### config.mk
export PLATFORM = asap7
export DESIGN_NAME = branch_resolver
export DESIGN_NICKNAME = d
export VERILOG_FILES = /design/src/rtl/branch_resolver.sv
export SDC_FILE = /design/constraint.sdc
export NUM_CORES = 1
export LEC_CHECK = 0
export ABC_AREA = 1
export BUFFER_PORTS_ARGS = -buffer_cell BUFx3_ASAP7_75t_R
export CAP_MARGIN = 30
export CORE_MARGIN = 1.2
export CORE_UTILIZATION = 66
export CORNER = TC
export CTS_CLUSTER_SIZE = 16
export DETAILED_ROUTE_END_ITERATION = 10
export HOLD_SLACK_MARGIN = 5.0
export PLACE_DENSITY = 0.95
export SLEW_MARGIN = 15
export SYNTH_ARGS = -nofsm -noshare
export SYNTH_HDL_FRONTEND = slang
export SYNTH_SLANG_ARGS = --single-unit
### constraint.sdc
# times in ps, capacitances in fF
create_clock -name clk -period 770 [get_ports clk]
set_clock_uncertainty 10 [all_clocks]
set_input_delay 77 -clock clk [delete_from_list [all_inputs] [get_ports clk]]
set_output_delay 77 -clock clk [all_outputs]
set_load 2 [all_outputs]
### src/rtl/branch_resolver.sv
// In-order branch prediction queue; resolves the oldest entry against execute.
// Optional counters enabled by BRANCH_RESOLVER_STATS_EN.
module branch_resolver #(
    parameter int DEPTH      = 4,
    parameter int ADDR_WIDTH = 32
) (
    input  logic                  clk,
    input  logic                  rst,
    input  logic                  pred_valid,
    input  logic                  pred_taken,
    input  logic [ADDR_WIDTH-1:0] pred_pc,
    input  logic [ADDR_WIDTH-1:0] pred_target,
    output logic                  pred_ready,
    input  logic                  res_valid,
    input  logic                  res_taken,
    input  logic [ADDR_WIDTH-1:0] res_target,
    output logic                  upd_valid,
    output logic                  upd_taken,
    output logic                  mispredict,
    output logic [ADDR_WIDTH-1:0] redirect_pc,
    output logic                  underflow
`ifdef BRANCH_RESOLVER_STATS_EN
    ,
    output logic [31:0]           stat_branches,
    output logic [31:0]           stat_mispredicts
`endif
);

    localparam int PW = $clog2(DEPTH);
    localparam logic [PW:0] FULL = (PW+1)'(DEPTH);

    typedef struct packed {
        logic                  taken;
        logic [ADDR_WIDTH-1:0] pc;
        logic [ADDR_WIDTH-1:0] target;
    } pred_t;

    pred_t         mem [DEPTH];
    pred_t         head;
    logic [PW-1:0] rptr;
    logic [PW-1:0] wptr;
    logic [PW:0]   count;
    logic          empty;
    logic          pop;
    logic          mis;
    logic          push;

    assign head       = mem[rptr];
    assign empty      = (count == '0);
    assign pred_ready = (count < FULL) && !mispredict;
    assign pop        = res_valid && !empty;
    assign mis        = pop && ((head.taken != res_taken) ||
                                (head.taken && (head.target != res_target)));
    assign push       = pred_valid && pred_ready && !mis;

    always_ff @(posedge clk) begin
        if (push) mem[wptr] <= {pred_taken, pred_pc, pred_target};
    end

    always_ff @(posedge clk or negedge rst) begin
        if (!rst) begin
            rptr        <= '0;
            wptr        <= '0;
            count       <= '0;
            upd_valid   <= 1'b0;
            upd_taken   <= 1'b0;
            mispredict  <= 1'b0;
            redirect_pc <= '0;
            underflow   <= 1'b0;
        end else begin
            // A mispredict flushes every younger, wrong-path entry.
            if (mis) begin
                rptr  <= '0;
                wptr  <= '0;
                count <= '0;
            end else begin
                if (pop)  rptr <= rptr + PW'(1);
                if (push) wptr <= wptr + PW'(1);
                if (push && !pop)
                    count <= count + (PW+1)'(1);
                else if (pop && !push)
                    count <= count - (PW+1)'(1);
            end
            upd_valid  <= pop;
            upd_taken  <= pop && res_taken;
            mispredict <= mis;
            if (mis)
                redirect_pc <= res_taken ? res_target
                                         : head.pc + ADDR_WIDTH'(4);
            if (res_valid && empty) underflow <= 1'b1;
        end
    end

`ifdef BRANCH_RESOLVER_STATS_EN
    always_ff @(posedge clk or negedge rst) begin
        if (!rst) begin
            stat_branches    <= '0;
            stat_mispredicts <= '0;
        end else begin
            if (pop && (stat_branches != '1))
                stat_branches <= stat_branches + 32'd1;
            if (mis && (stat_mispredicts != '1))
                stat_mispredicts <= stat_mispredicts + 32'd1;
        end
    end
`endif

endmodule

== Word level (Yosys, flattened, before mapping) ==
Memory sizes are Yosys's and may differ from the RTL's.
Index checks and enable logic that the tools add are counted.
Word-level totals
  logic and storage cells: 47
  memories: 1
  output and inout port bits: 37
  input bits: 102
  memory bits (writable): 260
  register bits: 43
Memory list
  mem: words 4, bits a word 65, read ports 1, clocked after memory_dff 0, wr ports 1, line 38  | pred_t mem [DEPTH];
Operators by class
  add/sub/neg operators: 5
  order comparisons: 1
  reductions and logical operators: 20
  muxes and demuxes: 10
  equal/unequal tests: 2
Operators by type and width (number)
  32-bit by 3-bit adder with 32-bit output (second input constant): 1
  32-bit 2-to-1 mux: 1
  32-bit != test: 1
  1-bit logical AND: 10
  3-bit 2-to-1 mux: 3
  2-bit 2-to-1 mux: 4
  1-bit logical NOT: 5
  2-bit by 1-bit adder with 2-bit output (second input constant): 2
  2-bit nonzero test: 2
  3-bit by 1-bit adder with 3-bit output (second input constant): 1
  3-bit logical NOT: 1
  3-bit less-than comparator (second input constant): 1
  3-bit nonzero test: 1
  3-bit by 1-bit subtractor with 3-bit output (second input constant): 1
  1-bit 2-to-1 mux: 2
  1-bit logical OR: 1
  1-bit != test: 1

== Depth between registers and ports, before layout ==
Gate-level depths: netlist (run 1).
An unclocked memory read counts as a cell.
  depth in word-level cells: 12
  gate-level depth with buffers: 18
  depth with buffers taken out: 15

== Least setup slack after synthesis (run 1) ==
Ideal clock, no wire load.
  path type: register to register
  start: register rptr[0]
  end: register redirect_pc[21]
  data required time: 741.2 ps
  period minus slack after synthesis: 458.1 ps
  arrival: 429.3 ps
  cell stages (with the launch flop): 15
  path buffers: 5
  slack: 311.9 ps
  setup time: 18.8 ps
  cell sequence: DFFASRHQNx1 > BUFx6f > BUFx6f > BUFx3 > BUFx4f > BUFx3 > AO21x1 > NAND2x1 > NOR2x1 > NAND3x2 > NOR2x2 > NAND2x1 > XNOR2x2 > NOR2x1 > OA21x2
On the way
  longest elaborated chain between the ends: 5
  elaborated cells between the ends (all ways): 8
  those cells by class: add/sub: 1; eq/ne: 2; mux: 1; reduce/logical: 3; memory: 1
RTL lines
  start: declaration: line 40  | logic [PW-1:0] rptr;
  start signal: assignment: line 77  | if (pop) rptr <= rptr + PW'(1);
  memory read 4 x 65 bit (*)
  parallel branches: the longest is 4 deep, another holds 32-bit by 3-bit adder with 32-bit output
  end signal: assignment: line 88  | redirect_pc <= res_taken ? res_target
  end: declaration: line 20  | output logic [ADDR_WIDTH-1:0] redirect_pc,
Mark *: on every way between the ends.
A chain may end at the register's enable or synchronous reset.

== Final worst setup path (run 1) ==
  start: register rptr[0]
  end: memory mem[0][60] (netlist name)
On the way
  longest elaborated chain between the ends: 9
  elaborated cells between the ends (all ways): 10
  those cells by class: eq/ne: 2; mux: 2; reduce/logical: 5; memory: 1
RTL lines
  memory read 4 x 65 bit (*)
  32-bit != test: line 53  | (head.taken && (head.target != res_target)));
  1-bit logical AND: line 53
  1-bit logical OR (*): line 52  | assign mis = pop && ((head.taken != res_taken) ||
  1-bit logical AND (*): line 52
  1-bit logical NOT (*): line 54  | assign push = pred_valid && pred_ready && !mis;
  1-bit logical AND (*): line 54
  1-bit 2-to-1 mux (*): line 57  | if (push) mem[wptr] <= {pred_taken, pred_pc, pred_target};
  1-bit 2-to-1 mux (implied by the code) (*): line 57
  end: declaration: line 38
Every way passes the cells marked *; elsewhere a longest branch is shown, timed or not.

==> impl_metrics.csv, run 1 <==
group,metric,value,unit
run_status,outcome,"complete, no violations",
logic_synthesis,synth-warning-count,1,
logic_synthesis,netlist_area,273,µm²
logic_synthesis,synth_top_cell_by_area,"DFFHQNx1",
place,hpwlAfterDp,4.13,mm
setup_path,worstPathArrival,813,ps
sta,final_setup_tns,0,ps
logic_synthesis,ys_ff_latch,303,
clocking,cts.hold.buffers_added,73,
power,clock_power_share,11.7,%
route,detailed_route_wire_length_per_cell,2.39,µm
route,drt_wl_total,6.30,mm
floorplanning,core_area,406,µm²
power,switching_share,44.6,%
setup_path,critical_path_peak_fanout,72,
place,placed_cells_incl_taps,2500,
clocking,clkLatencyLatePin,102,ps
sta,setup_viol,0,
floorplanning,area_enclosed_by_the_die_boundary,518,µm²
logic_synthesis,synth_flop_cell,"DFFHQNx1",
route,wl_m2,1.89,mm
setup_path,timing.setup.critical_path_class,"reg2reg",
power,power.share.combinational,55.3,%
final_layout,num_antenna_cells,0,
route,first_iter_violations,317,
place,gp_congestion,0.577,
flow_run,max_cap_violations,0,
sta,maxSlewViolCount,0,
global_route,pin_count_of_the_biggest_net_entering_global_routing,172,
clocking,cts_made_buffers,37,
setup_path,crit_path_start_kind,"register",
logic_synthesis,synthesis.instances,2301,
power,report.power.total,3.10,mW
clocking,cts_setup_buffers,0,
logic_synthesis,post_synth_main_area_contributors,"DFFHQNx1 28%, OAI21x1 23%, NAND2x1 7.4%",
route,m3_length,3.24,mm
final_layout,finish.utilization,73.2,%
power,p_int,1.72,mW
route,ant_nets,0,
power,power_per_cell_area,10400,nW/µm²
clocking,clock_transition_at_path_regs,15,ps
route,drc,0,
route,viasPerCell,7.76,
sta,finalHoldViolCount,0,
setup_path,critical_path.endpoint_type,"register",
power,static-leakage-power,234,nW
final_layout,post_route_cells_drive_above_1_share,16.2,%
power,power.sequential.fraction,33.0,%
hold_path,min-delay-path-class,"in2reg",
place,port-buffer-count,138,
place,pre_cts_worst_setup_slack,111,ps
final_layout,finalInstanceArea,297,µm²
clocking,cts_htree_levels,2,
sta,post-route-period-util,96.0,%
sta,setup_repair_after_global_routing_missed_its_margin,"no",
global_route,globalRoute.totalOverflow,0,
power,power.net_switching,1.38,mW
floorplanning,standard_cell_rows,74,
power,vdd.ir_drop.worst,6.33,mV
sta,slew_headroom,18.5,%
sta,achievable-frequency,1350,MHz
global_route,grt_pass1_wl,9.76,mm
logic_synthesis,synth.yosys.seq_area_share,33.7,%
logic_synthesis,async_flop_share,14.2,%
floorplanning,design.portCount,139,
logic_synthesis,synth_area_per_cell,0.119,µm²
logic_synthesis,ys_types,36,
clocking,tritoncts,"built",
route,detail_route.first_pass.iterations,4,
final_layout,layoutNonFillerInstCount,2637,
final_layout,nets,2571,
clocking,clock_tree.root_cell,"BUFx4",
route,vias,20500,
floorplanning,die_w,22.8,µm
place,placement.cell_area,281,µm²
clocking,numClockSinks,303,
global_route,first_global_vias,19100,
floorplanning,start_util,67.4,%
logic_synthesis,synth_largest_type_area_fraction,27.7,%
clocking,clk_path_buf_depth,3,
floorplanning,dieHeight,22.8,µm
setup_path,worstPathRequired,844,ps
global_route,track_usage,14.6,%
sta,hold_ws,10.3,ps
sta,max_slew.worst_pin.slew,261,ps
sta,final.min_clock_period,739,ps
clocking,post_cts_resize_count,0,
final_layout,syn2layout_area_growth,8.57,%
route,top_layer_used,"M6",
sta,setup_slack,30.8,ps
route,m4_wirelength,956,µm
synth_stat cells (5+ instances only):
library cell  instances
OAI21x1             538
INVx1               385
DFFHQNx1            260
NAND2x1             232
NOR2x1              199
AO21x1              186
BUFx2               104
OR3x1                69
AOI21x1              62
DFFASRHQNx1          43
AND2x2               31
OA21x2               27
BUFx3                23
BUFx4f               23
NOR3x1               20
AND3x1               19
OAI22x1              13
XOR2x2               12
BUFx6f               10
NAND3x1               8
AOI22x1               7
OR2x2                 5
XNOR2x2               5
area by class of cell:
cell class | count | area (µm²)
tie | 43 | 1.88
fill | 1809 | 109
multi-input combinational | 1448 | 150
sequential | 303 | 92.1
inverter | 388 | 17.2
clock buffer | 58 | 8.22
clock inverter | 2 | 0.160
tap | 148 | 4.32
timing repair buffer | 247 | 22.8
cell usage in the layout, fill, tap and decap left out, drive strengths merged:
cell type / n
AOI21: 62
AOI22: 7
AND3: 19
XNOR2: 5
AO21: 186
INV: 390
OA21: 27
AND2: 31
DFFHQN: 260
AO22: 1
OAI21: 538
FA: 1
AND4: 1
NOR3: 21
OR2: 5
NAND3: 9
AOI211: 2
OR3: 69
DFFASRHQN: 43
OA22: 3
NOR2: 201
BUF: 305
NAND2: 235
TIEHI: 43
OAI22: 13
XOR2: 12
sequential cells by signal (all words and copies together), names as in the netlist:
signal,flops
rptr,2
wptr,2
underflow,1
upd_valid,1
mem,260
mispredict,1
count,3
redirect_pc,32
upd_taken,1
cells by family after synthesis:
| family | count (synthesis) | synth area share [%] |
|---|---|---|
| AOI/OAI and AO/OA | 839 | 34.0 |
| and+or+nand+nor | 591 | 19.9 |
| buffers and inverters | 549 | 11.4 |
| DFF | 303 | 33.7 |
| xor gates and xnor gates | 17 | 0.997 |
| adders and majority gates | 1 | 0.0746 |
| other | 1 | 0.0160 |
critical path: stages (launching register included):
cell and delay, ps:
DFFASRHQNx1 77, BUFx10 36, BUFx24 28, NAND2x1 62, INVx1 20, NOR2x1 21, OAI21x1 14, NAND2x1 14
NOR2x1 14, NAND2x1 19, NOR2x1 17, NAND3x1 18, OAI21x1 21, NAND2x2 19, BUFx10 39, BUFx24 41
BUFx24 55, OAI21x1 26, OAI21x1 12
power by group through the flow:
stage               Clock, mW  Sequential [mW]  Combinational [mW]
floorplan                   0             1.02                1.50
global placement            0             1.03                1.63
detailed placement          0             1.04                1.66
CTS                     0.361             1.02                1.67
global route            0.377             1.03                1.78
finish                  0.364             1.02                1.71
final timing paths:
check	startpoint	to	slack [ps]	cells after the start
worst max-delay path	rptr[0]	mem[0][60]	31	18
worst min-delay path	res_target[1]	redirect_pc[1]	10	4
worst max register to register	rptr[0]	mem[0][60]	31	18
worst min register to register	redirect_pc[1]	redirect_pc[1]	49	1
max in group asynchronous	rst	upd_valid	636	5
min in group asynchronous	rst	redirect_pc[18]	18	4
routing by layer:
metal | GRT usage, % | vias up
M7 | 0 | -
M6 | 0 | 0
M5 | 3.17 | 2
M4 | 3.07 | 181
M3 | 31.8 | 1718
M2 | 32.7 | 10900
M1 | - | 7644
(Power assumes the default switching activity.)
==> inputs of run 2 (changes only) <==
--- a/config.mk
+++ b/config.mk
@@ -11,6 +11,7 @@
 export CORE_MARGIN = 1.2
 export CORE_UTILIZATION = 66
 export CORNER = TC
+export CTS_BUF_LIST = BUFx16f_ASAP7_75t_R
 export CTS_CLUSTER_SIZE = 16
 export DETAILED_ROUTE_END_ITERATION = 10
 export HOLD_SLACK_MARGIN = 5.0
==> impl_metrics.csv, run 2 (synthesized netlist as in run 1, its figures left out) <==
group,metric,value,unit
global_route,globalRoute.totalOverflow,0,
route,vias,20200,
power,switching_share,44.8,%
final_layout,num_antenna_cells,0,
final_layout,mostFrequentLayoutCells,"538 x OAI21x1, 389 x INVx1, 260 x DFFHQNx1, 232 x NAND2x1, 199 x NOR2x1",
floorplanning,die_w,22.8,µm
final_layout,nets,2483,
route,drt_wl_total,6.33,mm
route,viasPerCell,7.96,
setup_path,reg2reg_depth,17,
setup_path,critical_path_peak_fanout,64,
floorplanning,design.portCount,139,
final_layout,syn2layout_area_growth,6.41,%
sta,setup_repair_after_global_routing_missed_its_margin,"no",
clocking,tritoncts,"built",
clocking,clkLatencyLatePin,78,ps
sta,finalHoldViolCount,0,
flow_run,max_cap_violations,0,
sta,final.min_clock_period,774,ps
floorplanning,area_enclosed_by_the_die_boundary,518,µm²
final_layout,layout_commonest_cell,"OAI21x1",
sta,achievable-frequency,1290,MHz
sta,maxSlewViolCount,0,
clocking,cts_htree_levels,1,
setup_path,crit-reg2reg-capture,"mem[2][50]",
power,power_per_cell_area,10700,nW/µm²
place,placed_cells_incl_taps,2500,
clocking,cts_setup_buffers,0,
sta,setup_slack,-3.69,ps
power,p_int,1.71,mW
final_layout,largest_register,"mem",
place,gp_congestion,0.577,
global_route,track_usage,14.4,%
floorplanning,dieHeight,22.8,µm
power,power.share.combinational,55.0,%
power,static-leakage-power,230,nW
sta,post-route-period-util,100,%
run_status,outcome,"finished with violations",
clocking,cts.hold.buffers_added,0,
power,clock_power_share,12.0,%
setup_path,critical_r2r_launch,"rptr[0]",
clocking,clock_tree.root_cell,"BUFx16f",
power,power.net_switching,1.39,mW
route,detailed_route_wire_length_per_cell,2.50,µm
setup_path,worstPathRequired,825,ps
route,first_iter_violations,426,
hold_path,min-delay-path-class,"in2async",
final_layout,finish.utilization,71.7,%
clocking,post_cts_resize_count,0,
setup_path,crit_path_start_kind,"register",
clocking,clock_transition_at_path_regs,14,ps
route,ant_nets,0,
floorplanning,core_area,406,µm²
run_status,violations,"setup timing",
place,placement.cell_area,281,µm²
floorplanning,start_util,67.4,%
setup_path,worstPathArrival,829,ps
final_layout,layoutNonFillerInstCount,2535,
power,power.sequential.fraction,33.0,%
final_layout,finalInstanceArea,291,µm²
clocking,cts_made_buffers,22,
route,drc,0,
setup_path,critical_path.endpoint_type,"register",
clocking,numClockSinks,303,
place,hpwlAfterDp,4.13,mm
power,vdd.ir_drop.worst,5.09,mV
setup_path,timing.setup.critical_path_class,"reg2reg",
final_layout,largest_reg_flops,260,
global_route,pin_count_of_the_biggest_net_entering_global_routing,172,
sta,setup_viol,18,
place,pre_cts_worst_setup_slack,111,ps
sta,max_slew.worst_pin.slew,241,ps
sta,slew_headroom,24.6,%
place,port-buffer-count,138,
clocking,clk_path_buf_depth,3,
final_layout,largestRegisters,"mem: 260 flops, redirect_pc: 32 flops, count: 3 flops",
floorplanning,standard_cell_rows,74,
setup_path,timing.reg2reg.setup_slack,-4,ps
global_route,first_global_vias,18600,
final_layout,post_route_cells_drive_above_1_share,12.3,%
route,detail_route.first_pass.iterations,4,
global_route,grt_pass1_wl,9.64,mm
run 2: changes by cell type in the layout (fill, tap and decap cells not counted):
cell        change
BUFx2          -89
BUFx8          -33
BUFx16f        +22
INVx1           +7
BUFx4           -6
BUFx4f          -2
BUFx24          -1
CKINVDCx11      +1
INVx6           -1
run 2: stage by stage:
step | total power, mW | setup TNS (ps) | hold WS [ps]
final | 3.11 | -33.2 | 6.92
after global routing | 3.20 | 0 | 9.47
after CTS | 3.06 | 0 | 8.68
after detailed placement | 2.70 | 0 | 47.7
after global placement | 2.66 | 0 | 46.5
after floorplan | 2.52 | 0 | 44.8
run 2: critical path, cell delays in order, from the launching register on:
cell and delay [ps]:
DFFASRHQNx1 77, BUFx10 47, BUFx24 47, BUFx24 40
NAND2x1 43, AND3x1 34, OAI21x1 14, NAND2x1 19
OAI21x1 15, NOR2x1 16, NAND3x1 18, OAI21x1 29
NAND2x2 17, BUFx10 38, BUFx24 44, BUFx24 59
OAI21x1 36, OAI21x1 16
run 2: cell type report:
class / instances / area (µm²)
Clock inverter: 9 / 0.729
Tap cell: 148 / 4.32
Timing Repair Buffer: 174 / 17.4
Clock buffer: 22 / 7.06
Sequential cell: 303 / 92.1
Fill cell: 1834 / 115
Tie cell: 43 / 1.88
Inverter: 388 / 17.2
Multi-Input combinational cell: 1448 / 150
run 2: worst max-delay path by stage:
stage,startpoint,end,slack [ps]
after floorplan,rptr[0],redirect_pc[21],312
after global placement,rptr[0],mem[0][23],124
after detailed placement,rptr[0],mem[0][23],111
after CTS,rptr[0],mem[2][20],108
after global routing,rptr[0],mem[1][47],11
final,rptr[0],mem[2][50],-4
run 2: power by group through the flow:
stage                     combinational, mW  sequential, mW  clock (mW)
after CTS                              1.67            1.02       0.370
final                                  1.71            1.02       0.373
after detailed placement               1.66            1.04           0
after global placement                 1.63            1.03           0
after floorplan                        1.50            1.02           0
after global routing                   1.78            1.03       0.384
run 2: metal layers:
layer	GRT usage [%]	routed length [µm]
M4	2.95	988
M7	0	0
M2	32.6	1870
M6	0	0
M3	31.4	3260
M5	2.79	207
==> inputs of run 3 (changes only) <==
--- a/config.mk
+++ b/config.mk
@@ -9,13 +9,13 @@
 export BUFFER_PORTS_ARGS = -buffer_cell BUFx3_ASAP7_75t_R
 export CAP_MARGIN = 30
 export CORE_MARGIN = 1.2
-export CORE_UTILIZATION = 66
+export CORE_UTILIZATION = 62
 export CORNER = TC
 export CTS_BUF_LIST = BUFx16f_ASAP7_75t_R
 export CTS_CLUSTER_SIZE = 16
 export DETAILED_ROUTE_END_ITERATION = 10
 export HOLD_SLACK_MARGIN = 5.0
-export PLACE_DENSITY = 0.95
+export PLACE_DENSITY = 0.92
 export SLEW_MARGIN = 15
 export SYNTH_ARGS = -nofsm -noshare
 export SYNTH_HDL_FRONTEND = slang
==> constraint.sdc (replaced) <==
# times in ps, capacitances in fF
create_clock -name clk -period 780 [get_ports clk]
set_clock_uncertainty 10 [all_clocks]
set_input_delay 78 -clock clk [delete_from_list [all_inputs] [get_ports clk]]
set_output_delay 78 -clock clk [all_outputs]
set_load 2 [all_outputs]
==> impl_metrics.csv, run 3 (synthesized netlist as in run 1, its figures left out) <==
group,metric,value,unit
run_status,outcome,"complete, no violations",
floorplanning,area_enclosed_by_the_die_boundary,548,µm²
clocking,clkLatencyLatePin,78,ps
sta,slew_headroom,12.4,%
power,switching_share,44.6,%
floorplanning,core_area,436,µm²
clocking,cts_made_buffers,22,
hold_path,min-delay-path-class,"in2reg",
flow_run,max_cap_violations,0,
power,power.net_switching,1.36,mW
final_layout,finish.utilization,66.6,%
global_route,first_global_vias,18000,
sta,achievable-frequency,1340,MHz
sta,final.min_clock_period,745,ps
power,p_int,1.69,mW
place,port-buffer-count,138,
power,vdd.ir_drop.worst,5.21,mV
final_layout,nets,2477,
sta,maxSlewViolCount,0,
sta,setup_repair_after_global_routing_missed_its_margin,"no",
power,power_per_cell_area,10500,nW/µm²
place,gp_congestion,0.582,
power,static-leakage-power,228,nW
floorplanning,design.portCount,139,
final_layout,largestRegisters,"mem: 260 flops, redirect_pc: 32 flops, count: 3 flops",
route,detailed_route_wire_length_per_cell,2.41,µm
final_layout,syn2layout_area_growth,6.12,%
clocking,clk_path_buf_depth,3,
clocking,cts_htree_levels,1,
route,drc,0,
setup_path,crit_path_start_kind,"register",
sta,final_setup_tns,0,ps
setup_path,critical_path_peak_fanout,78,
sta,max_slew.worst_pin.slew,280,ps
clocking,clock_transition_at_path_regs,13,ps
power,clock_power_share,12.1,%
setup_path,timing.setup.critical_path_class,"reg2reg",
power,report.power.total,3.04,mW
setup_path,worstPathArrival,799,ps
route,ant_nets,0,
clocking,tritoncts,"built",
setup_path,worstPathRequired,835,ps
clocking,cts_setup_buffers,0,
route,detail_route.first_pass.iterations,4,
global_route,pin_count_of_the_biggest_net_entering_global_routing,145,
route,drt_wl_total,6.10,mm
route,viasPerCell,7.73,
floorplanning,standard_cell_rows,77,
floorplanning,start_util,62.8,%
sta,post-route-period-util,95.5,%
global_route,globalRoute.totalOverflow,0,
floorplanning,die_w,23.4,µm
place,placement.cell_area,281,µm²
final_layout,finalInstanceArea,290,µm²
floorplanning,dieHeight,23.4,µm
final_layout,num_antenna_cells,0,
power,power.sequential.fraction,33.1,%
sta,finalHoldViolCount,0,
route,m4_wirelength,873,µm
final_layout,largest_register,"mem",
sta,setup_viol,0,
final_layout,layout_commonest_cell,"OAI21x1",
sta,hold_ws,11.0,ps
route,first_iter_violations,410,
final_layout,mostFrequentLayoutCells,"538 x OAI21x1, 390 x INVx1, 260 x DFFHQNx1, 232 x NAND2x1, 199 x NOR2x1",
clocking,clock_tree.root_cell,"BUFx16f",
route,vias,19600,
global_route,track_usage,13.2,%
final_layout,largest_reg_flops,260,
global_route,grt_pass1_wl,9.50,mm
final_layout,post_route_cells_drive_above_1_share,12.1,%
clocking,numClockSinks,303,
power,power.share.combinational,54.8,%
setup_path,critical_path.endpoint_type,"register",
place,hpwlAfterDp,4.04,mm
route,wl_m2,1.89,mm
route,m3_length,3.16,mm
[run 3: changes by cell type in the layout (fill, tap and decap cells not counted), sizes merged]
cell	delta
BUF	-6
INV	+1
[run 3: repair_timing]
action                                 CTS  global route
resized for setup                        0             0
hold buffers                             1             0
endpoints found under the hold margin    1             0
[run 3: power by group through the flow]
stage	registers [mW]	logic, mW	clock network, mW
global route	1.02	1.74	0.381
finish	1.01	1.67	0.368
detailed placement	1.02	1.63	0
floorplan	1.00	1.48	0
global placement	1.01	1.60	0
CTS	1.01	1.64	0.366
[run 3: metal layers]
| layer | up-vias | global-route usage, % | share of wire (%) |
|---|---|---|---|
| M5 | 0 | 2.40 | 2.8 |
| M6 | 0 | 0 | 0 |
| M3 | 1465 | 28.9 | 52 |
| M2 | 10600 | 29.5 | 31 |
| M7 | - | 0 | 0 |
| M1 | 7443 | - | - |
| M4 | 144 | 2.93 | 14 |
[run 3: layout make-up]
type | instances | area [µm²]
flip-flops and latches | 303 | 92.1
clock buffers | 22 | 7.06
repair buffers | 168 | 16.4
well taps | 154 | 4.49
tie cells | 43 | 1.88
inverters | 388 | 17.2
multi-input cells | 1448 | 150
clock inverters | 10 | 0.773
fillers | 2045 | 145
[run 3: final timing paths]
| check | depth (start not counted) | endpoint | start | slack, ps |
|---|---|---|---|---|
| setup / recovery | 17 | mem[0][42] | rptr[0] | 35 |
| hold / removal | 2 | upd_taken | res_valid | 11 |
| setup reg to reg | 17 | mem[0][42] | rptr[0] | 35 |
| hold reg to reg | 1 | redirect_pc[0] | redirect_pc[0] | 47 |
| max in group asynchronous | 2 | redirect_pc[16] | rst | 692 |
| min in group asynchronous | 2 | rptr[1] | rst | 21 |
[run 3: critical path, cell delays in order, from the launching register on]
cell and delay (ps):
DFFASRHQNx1 76, BUFx10 55, BUFx24 54, BUFx3 82, OAI21x1 31, NOR2x1 25, OAI21x1 19, NAND2x1 12
NOR2x1 19, NAND2x1 14, NOR2x1 14, NAND3x1 13, OAI21x1 24, NAND2x2 19, BUFx10 39, BUFx24 49
OAI21x1 37, OAI21x1 17
[run 3: through the flow]
stage / setup WS [ps] / instances
after floorplan: 322 / 2343
after global placement: 126 / 2500
after detailed placement: 117 / 2500
after CTS: 111 / 2533
after global routing: 23.0 / 2536
final: 35.3 / 2536
